==> src/rtl/ex_muldiv_ctrl_if.sv <==
// ============================================================================
// Module   : ex_muldiv_ctrl_if
// Brief    : EX-stage mul/div request and result bundle.
// Revision : 1.0 - initial release
// ============================================================================
`default_nettype none

interface ex_muldiv_ctrl_if #(
    parameter int WORD = 32
) ();
    logic            req_valid;
    logic [2:0]      req_op;
    logic [WORD-1:0] src_a;
    logic [WORD-1:0] src_b;
    logic            flush;
    logic            stall_out;
    logic            res_valid;
    logic [WORD-1:0] result;
    logic            busy;

    modport master (
        output req_valid, req_op, src_a, src_b, flush,
        input  stall_out, res_valid, result, busy
    );

    modport slave (
        input  req_valid, req_op, src_a, src_b, flush,
        output stall_out, res_valid, result, busy
    );
endinterface

`default_nettype wire

==> src/rtl/ex_muldiv_ctrl.sv <==
// ============================================================================
// Module   : ex_muldiv_ctrl
// Brief    : EX-stage multiply (2-cycle) / restoring divide (32-step) sequencer.
// Revision : 1.0 - initial release
// ============================================================================
`default_nettype none

module ex_muldiv_ctrl #(
    parameter int WORD = 32
) (
    input  logic             clk,
    input  logic             rst,
    ex_muldiv_ctrl_if.slave  bus
);

    localparam logic [2:0] c_IDLE = 3'd0;
    localparam logic [2:0] c_MUL1 = 3'd1;
    localparam logic [2:0] c_MUL2 = 3'd2;
    localparam logic [2:0] c_DIV  = 3'd3;
    localparam logic [2:0] c_DONE = 3'd4;

    localparam logic [4:0] c_LAST_STEP = 5'd31;

    logic [2:0]        r_state;
    logic [1:0]        r_op;
    logic [WORD-1:0]   r_a;
    logic [WORD-1:0]   r_b;
    logic [2*WORD-1:0] r_prod;
    logic [WORD-1:0]   r_quo;
    logic [WORD-1:0]   r_rem;
    logic [WORD-1:0]   r_div;
    logic              r_q_neg;
    logic              r_r_neg;
    logic [4:0]        r_count;
    logic [WORD-1:0]   r_result;

    // Operand magnitudes for signed divides, taken straight off the forwarded buses.
    logic            w_signed_div;
    logic [WORD-1:0] w_a_mag;
    logic [WORD-1:0] w_b_mag;

    assign w_signed_div = ~bus.req_op[1];
    assign w_a_mag = (w_signed_div & bus.src_a[WORD-1]) ? -bus.src_a : bus.src_a;
    assign w_b_mag = (w_signed_div & bus.src_b[WORD-1]) ? -bus.src_b : bus.src_b;

    // Operands are fully extended to 64 bits, so the low 64 product bits are exact.
    logic              w_mul_zext;
    logic              w_mul_hi;
    logic [2*WORD-1:0] w_mul_a;
    logic [2*WORD-1:0] w_mul_b;
    logic [2*WORD-1:0] w_prod;

    assign w_mul_zext = (r_op == 2'b10);
    assign w_mul_hi   = (r_op == 2'b01) | (r_op == 2'b10);
    assign w_mul_a    = {{WORD{~w_mul_zext & r_a[WORD-1]}}, r_a};
    assign w_mul_b    = {{WORD{~w_mul_zext & r_b[WORD-1]}}, r_b};
    assign w_prod     = w_mul_a * w_mul_b;

    // One restoring step; the dividend is shifted out of r_quo as quotient bits shift in.
    logic [WORD:0]   w_rem_sh;
    logic            w_ge;
    logic [WORD-1:0] w_sub;
    logic [WORD-1:0] w_rem_nx;
    logic [WORD-1:0] w_quo_nx;
    logic [WORD-1:0] w_div_res;

    assign w_rem_sh = {r_rem, r_quo[WORD-1]};
    assign w_ge     = (w_rem_sh >= {1'b0, r_div});
    assign w_sub    = w_rem_sh[WORD-1:0] - r_div;
    assign w_rem_nx = w_ge ? w_sub : w_rem_sh[WORD-1:0];
    assign w_quo_nx = {r_quo[WORD-2:0], w_ge};
    assign w_div_res = r_op[0] ? (r_r_neg ? -w_rem_nx : w_rem_nx)
                               : (r_q_neg ? -w_quo_nx : w_quo_nx);

    always_ff @(posedge clk) begin
        if (rst) begin
            r_state  <= c_IDLE;
            r_op     <= 2'b00;
            r_a      <= '0;
            r_b      <= '0;
            r_prod   <= '0;
            r_quo    <= '0;
            r_rem    <= '0;
            r_div    <= '0;
            r_q_neg  <= 1'b0;
            r_r_neg  <= 1'b0;
            r_count  <= 5'd0;
            r_result <= '0;
        end else if (bus.flush) begin
            r_state <= c_IDLE;
        end else begin
            case (r_state)
                c_IDLE: begin
                    if (bus.req_valid) begin
                        r_op    <= bus.req_op[1:0];
                        r_a     <= bus.src_a;
                        r_b     <= bus.src_b;
                        r_quo   <= w_a_mag;
                        r_div   <= w_b_mag;
                        r_rem   <= '0;
                        r_count <= 5'd0;
                        r_q_neg <= w_signed_div & (bus.src_a[WORD-1] ^ bus.src_b[WORD-1]);
                        r_r_neg <= w_signed_div & bus.src_a[WORD-1];
                        if (!bus.req_op[2]) begin
                            r_state <= c_MUL1;
                        end else if (bus.src_b == '0) begin
                            r_state  <= c_DONE;
                            r_result <= bus.req_op[0] ? bus.src_a : '1;
                        end else begin
                            r_state <= c_DIV;
                        end
                    end
                end
                c_MUL1: begin
                    r_prod  <= w_prod;
                    r_state <= c_MUL2;
                end
                c_MUL2: begin
                    r_result <= w_mul_hi ? r_prod[2*WORD-1:WORD] : r_prod[WORD-1:0];
                    r_state  <= c_DONE;
                end
                c_DIV: begin
                    r_quo   <= w_quo_nx;
                    r_rem   <= w_rem_nx;
                    r_count <= r_count + 5'd1;
                    if (r_count == c_LAST_STEP) begin
                        r_result <= w_div_res;
                        r_state  <= c_DONE;
                    end
                end
                c_DONE:  r_state <= c_IDLE;
                default: r_state <= c_IDLE;
            endcase
        end
    end

    assign bus.stall_out = bus.req_valid & (r_state != c_DONE) & ~bus.flush & ~rst;
    assign bus.busy      = (r_state != c_IDLE);
    assign bus.res_valid = (r_state == c_DONE);
    assign bus.result    = r_result;

endmodule

`default_nettype wire
==> src/flat_wrapper.sv <==
// flat-port wrapper written by rule: the top's interface ports become plain ports
module ex_muldiv_ctrl_flat 
#(
    parameter int WORD = 32
)
  (clk, rst, bus_req_valid, bus_req_op, bus_src_a, bus_src_b, bus_flush, bus_stall_out, bus_res_valid, bus_result, bus_busy);
  ex_muldiv_ctrl_if #(.WORD(WORD)) bus_i ();
  input  logic clk;
  input  logic rst;
  input wire logic [$bits(bus_i.req_valid)-1:0] bus_req_valid;
  input wire logic [$bits(bus_i.req_op)-1:0] bus_req_op;
  input wire logic [$bits(bus_i.src_a)-1:0] bus_src_a;
  input wire logic [$bits(bus_i.src_b)-1:0] bus_src_b;
  input wire logic [$bits(bus_i.flush)-1:0] bus_flush;
  output wire logic [$bits(bus_i.stall_out)-1:0] bus_stall_out;
  output wire logic [$bits(bus_i.res_valid)-1:0] bus_res_valid;
  output wire logic [$bits(bus_i.result)-1:0] bus_result;
  output wire logic [$bits(bus_i.busy)-1:0] bus_busy;
  assign bus_i.req_valid = bus_req_valid;
  assign bus_i.req_op = bus_req_op;
  assign bus_i.src_a = bus_src_a;
  assign bus_i.src_b = bus_src_b;
  assign bus_i.flush = bus_flush;
  assign bus_stall_out = bus_i.stall_out;
  assign bus_res_valid = bus_i.res_valid;
  assign bus_result = bus_i.result;
  assign bus_busy = bus_i.busy;
  ex_muldiv_ctrl #(.WORD(WORD)) u_core (.clk(clk), .rst(rst), .bus(bus_i));
endmodule
==> config.mk <==
export PLATFORM = asap7
export DESIGN_NAME = ex_muldiv_ctrl_flat
export DESIGN_NICKNAME = d
export VERILOG_FILES = /design/src/rtl/ex_muldiv_ctrl_if.sv /design/src/rtl/ex_muldiv_ctrl.sv /design/src/flat_wrapper.sv
export SDC_FILE = /design/constraint.sdc
export NUM_CORES = 2
export LEC_CHECK = 0
export BUFFER_PORTS_ARGS = -buffer_cell BUFx4_ASAP7_75t_R
export CAP_MARGIN = 10
export CORE_MARGIN = 2
export CORE_UTILIZATION = 50
export CORNER = BC
export CTS_BUF_LIST = BUFx16f_ASAP7_75t_R
export DETAILED_ROUTE_END_ITERATION = 12
export PLACE_DENSITY = 0.67
export SYNTH_ARGS = -nofsm -noshare
export SYNTH_HDL_FRONTEND = slang
export SYNTH_SLANG_ARGS = --single-unit
==> constraint.sdc <==
# times in ps, capacitances in fF
create_clock -name clk -period 1520 [get_ports clk]
set_input_delay 304 -clock clk [delete_from_list [all_inputs] [get_ports clk]]
set_output_delay 304 -clock clk [all_outputs]
set_load 1 [all_outputs]
==> impl_metrics.json <==
{
  "slew-limit-headroom_pct": 2.579,
  "synthAdderAreaFrac_pct": 28.46,
  "rrSetupSlack_ps": 490,
  "synth-compound-area-share_pct": 11.93,
  "synthToLayoutAreaGrowth_pct": 0.4314,
  "synth_area_um2": 807.8,
  "die_area_um2": 1953,
  "cellPowerDensity_nw_per_um2": 2364,
  "cp_common_cell": "INVx1",
  "netlist_instances": 7449,
  "cap_violations": 0,
  "synth_cell_types": 39,
  "slowest_stage": "FAx1",
  "synth_ff_type": "DFFHQNx1",
  "crit_end": "u_core.r_prod[62]",
  "layout.nets": 8313,
  "core_area_um2": 1603,
  "start_util_pct": 50.38,
  "sequentialPowerShare_pct": 16.0,
  "dpl.hpwl_mm": 15.37,
  "drt_first_pass_iters": 4,
  "startpoint": "u_core.r_b[7]",
  "cts-root-buf": "BUFx16f",
  "ys_warn_count": 1,
  "dieWidth_um": 44.19,
  "h-tree-depth": 1,
  "routedWlPerCell_um": 2.521,
  "cts_buffers": 17,
  "clkPwrFrac_pct": 11.7,
  "report.final.slew_viol_count": 0,
  "timing.rr.end": "u_core.r_prod[62]",
  "holdCritPathClass": "reg -> reg",
  "synth.ff_latch_count": 267,
  "cts_tree": "done",
  "rsz0062_at_grt": "no",
  "vias": 56390,
  "tightest_slew_ps": 311.7,
  "clk_latency_ps": 62,
  "cp.required_ps": 1569,
  "cts_resized": 0,
  "reg2regPathDepth": 30,
  "async_reset_ff_share_pct": 0,
  "p_comb_share_pct": 72.3,
  "ys_seq_area_share_pct": 9.638,
  "wirelength_mm": 19.13,
  "power.total_uw": 1918,
  "grt_max_degree": 106,
  "busiest_layer": "M2",
  "fmaxAchievable_mhz": 970.7,
  "syn_avg_cell_area_um2": 0.1084,
  "viasPerCell": 7.433,
  "final_cells": 7587,
  "startpoint_type": "flop",
  "setup_viol": 0,
  "use_m3_pct": 25.26,
  "power.share.switching_pct": 48.51,
  "drive_above_1_share_pct": 24.64,
  "place_congestion": 0.6110,
  "clock_sinks": 267,
  "num_antenna_cells": 0,
  "cpPeakStageDelay_ps": 107,
  "period_share_pct": 67.78,
  "cts-hold-fix-buffers": 0,
  "drt_iter0_markers": 1446,
  "grt_use_total_pct": 11.80,
  "r2r_start": "u_core.r_b[7]",
  "cp.arrival_ps": 1079,
  "rows": 148,
  "fin_crit_ps": 1030,
  "fin_skew_ps": 8.740,
  "ant_nets": 0,
  "drc": 0,
  "syn-num-nets": 8557,
  "port-buffer-count": 105,
  "cts_buffer_depth": 3,
  "grt_first_pass_wirelength_mm": 29.68,
  "irDropWorstVdd_mv": 1.700,
  "cellLeakagePower_uw": 0.5956,
  "yosys.area_share.xor_xnor_pct": 11.46,
  "critical_path_class": "reg -> reg",
  "use_m2_pct": 27.38,
  "outcome": "complete, no violations",
  "overflow": 0,
  "intPower_uw": 987.0,
  "final_cell_mix": "INVx1 (2002), NOR2x1 (1095), FAx1 (1037)",
  "grt.m4_usage_pct": 2.691,
  "hold_viol_final": 0,
  "synth_comb_area_leader": "adder cells",
  "final_common_cell": "INVx1",
  "io_pins": 106,
  "crit_fanout": 38,
  "postCtsSetupBuffers": 0,
  "dp.cells": 7557,
  "setup_tns_ps": 0,
  "fp.dieH_um": 44.19,
  "synth-simple-area-share_pct": 23.62,
  "grt_pass1_vias": 53640,
  "cp-end-kind": "flop",
  "path_clk_slew_ps": 14,
  "p_switching_uw": 930.6
}
## cells in the mapped netlist (104+ instances only)
| library cell | count | area, um2 |
|---|---|---|
| XOR2x2 | 176 | 28.23 |
| AND2x2 | 195 | 17.06 |
| OR3x1 | 152 | 13.30 |
| FAx1 | 1037 | 211.7 |
| BUFx2 | 447 | 32.59 |
| INVx1 | 2002 | 87.57 |
| OA21x2 | 148 | 15.10 |
| OA211x2 | 272 | 31.73 |
| DFFHQNx1 | 267 | 77.86 |
| AO21x1 | 160 | 14.00 |
| XNOR2x2 | 401 | 64.31 |
| NAND2x1 | 299 | 26.16 |
| MAJx2 | 139 | 18.24 |
| OR2x2 | 206 | 18.02 |
| AND3x1 | 104 | 9.098 |
| NOR2x1 | 1095 | 95.79 |
## routing by layer
metal  routed length (um)  vias to the layer above
M7                      0                        -
M6                      3                        2
M5                    434                        4
M4                   2499                      288
M3                   9814                     3905
M2                   6377                    32960
M1                      -                    19230
## flip-flops by register name, indices dropped and copies added (netlist names)
signal / cells
u_core.r_prod: 64
u_core.r_quo: 32
u_core.r_b: 31
u_core.r_div: 32
u_core.r_state: 3
u_core.r_a: 32
u_core.r_op: 2
u_core.bus.result: 32
u_core.r_q_neg: 1
u_core.r_rem: 32
u_core.r_r_neg: 1
u_core.r_count: 5
## critical path: cells and delay by family, from the launching register on
kind	cells	cell delay [ps]
fa+ha+maj	9	404
buf+inv	7	215
xor+xnor	5	156
compound gates	5	103
simple gates	4	71
flops	1	37
## worst min-delay path by stage
stage,startpoint,to,slack (ps),cells after the start
after floorplan,u_core.r_prod[45],u_core.r_prod[45],39,1
after global placement,u_core.bus.result[12],u_core.bus.result[12],40,1
after detailed placement,u_core.bus.result[22],u_core.bus.result[22],40,1
after CTS,u_core.bus.result[22],u_core.bus.result[22],41,1
after global routing,u_core.bus.result[13],u_core.bus.result[13],42,1
final,u_core.bus.result[13],u_core.bus.result[13],40,1
## power groups by stage
| stage | Sequential, uW | Clock, uW | Combinational (uW) |
|---|---|---|---|
| floorplan | 302 | 0 | 1250 |
| global placement | 316 | 0 | 1380 |
| detailed placement | 316 | 0 | 1380 |
| CTS | 308 | 225 | 1390 |
| global route | 308 | 232 | 1440 |
| finish | 307 | 224 | 1390 |
## cells by family after synthesis
| family | after synthesis |
|---|---|
| adders and majority gates | 1176 |
| and+or+nand+nor | 2148 |
| xor gates and xnor gates | 577 |
| AOI/OAI and AO/OA | 830 |
| buffers and inverters | 2451 |
| DFF | 267 |
## metrics by stage
stage	util (%)	area, um2	setup WS (ps)	hold WS [ps]
6_report	50.60	811.3	489.8	40.37
5_1_grt	50.60	811.3	470.4	41.60
4_1_cts	50.60	811.3	502.6	40.77
3_5_place_dp	50.17	804.3	510.5	40.34
3_3_place_gp	50.17	804.3	522.5	40.17
2_1_floorplan	-	807.8	586.9	38.61
## cell type report
cell class                      instances  area (um2)
Clock buffer                           17       5.453
Clock inverter                         13       1.531
Fill cell                            8562       792.0
Inverter                             2002       87.60
Multi-Input combinational cell       4731       609.6
Sequential cell                       267       77.87
Tap cell                              371       10.82
Timing Repair Buffer                  186       18.39
(Power assumes the default switching activity.)
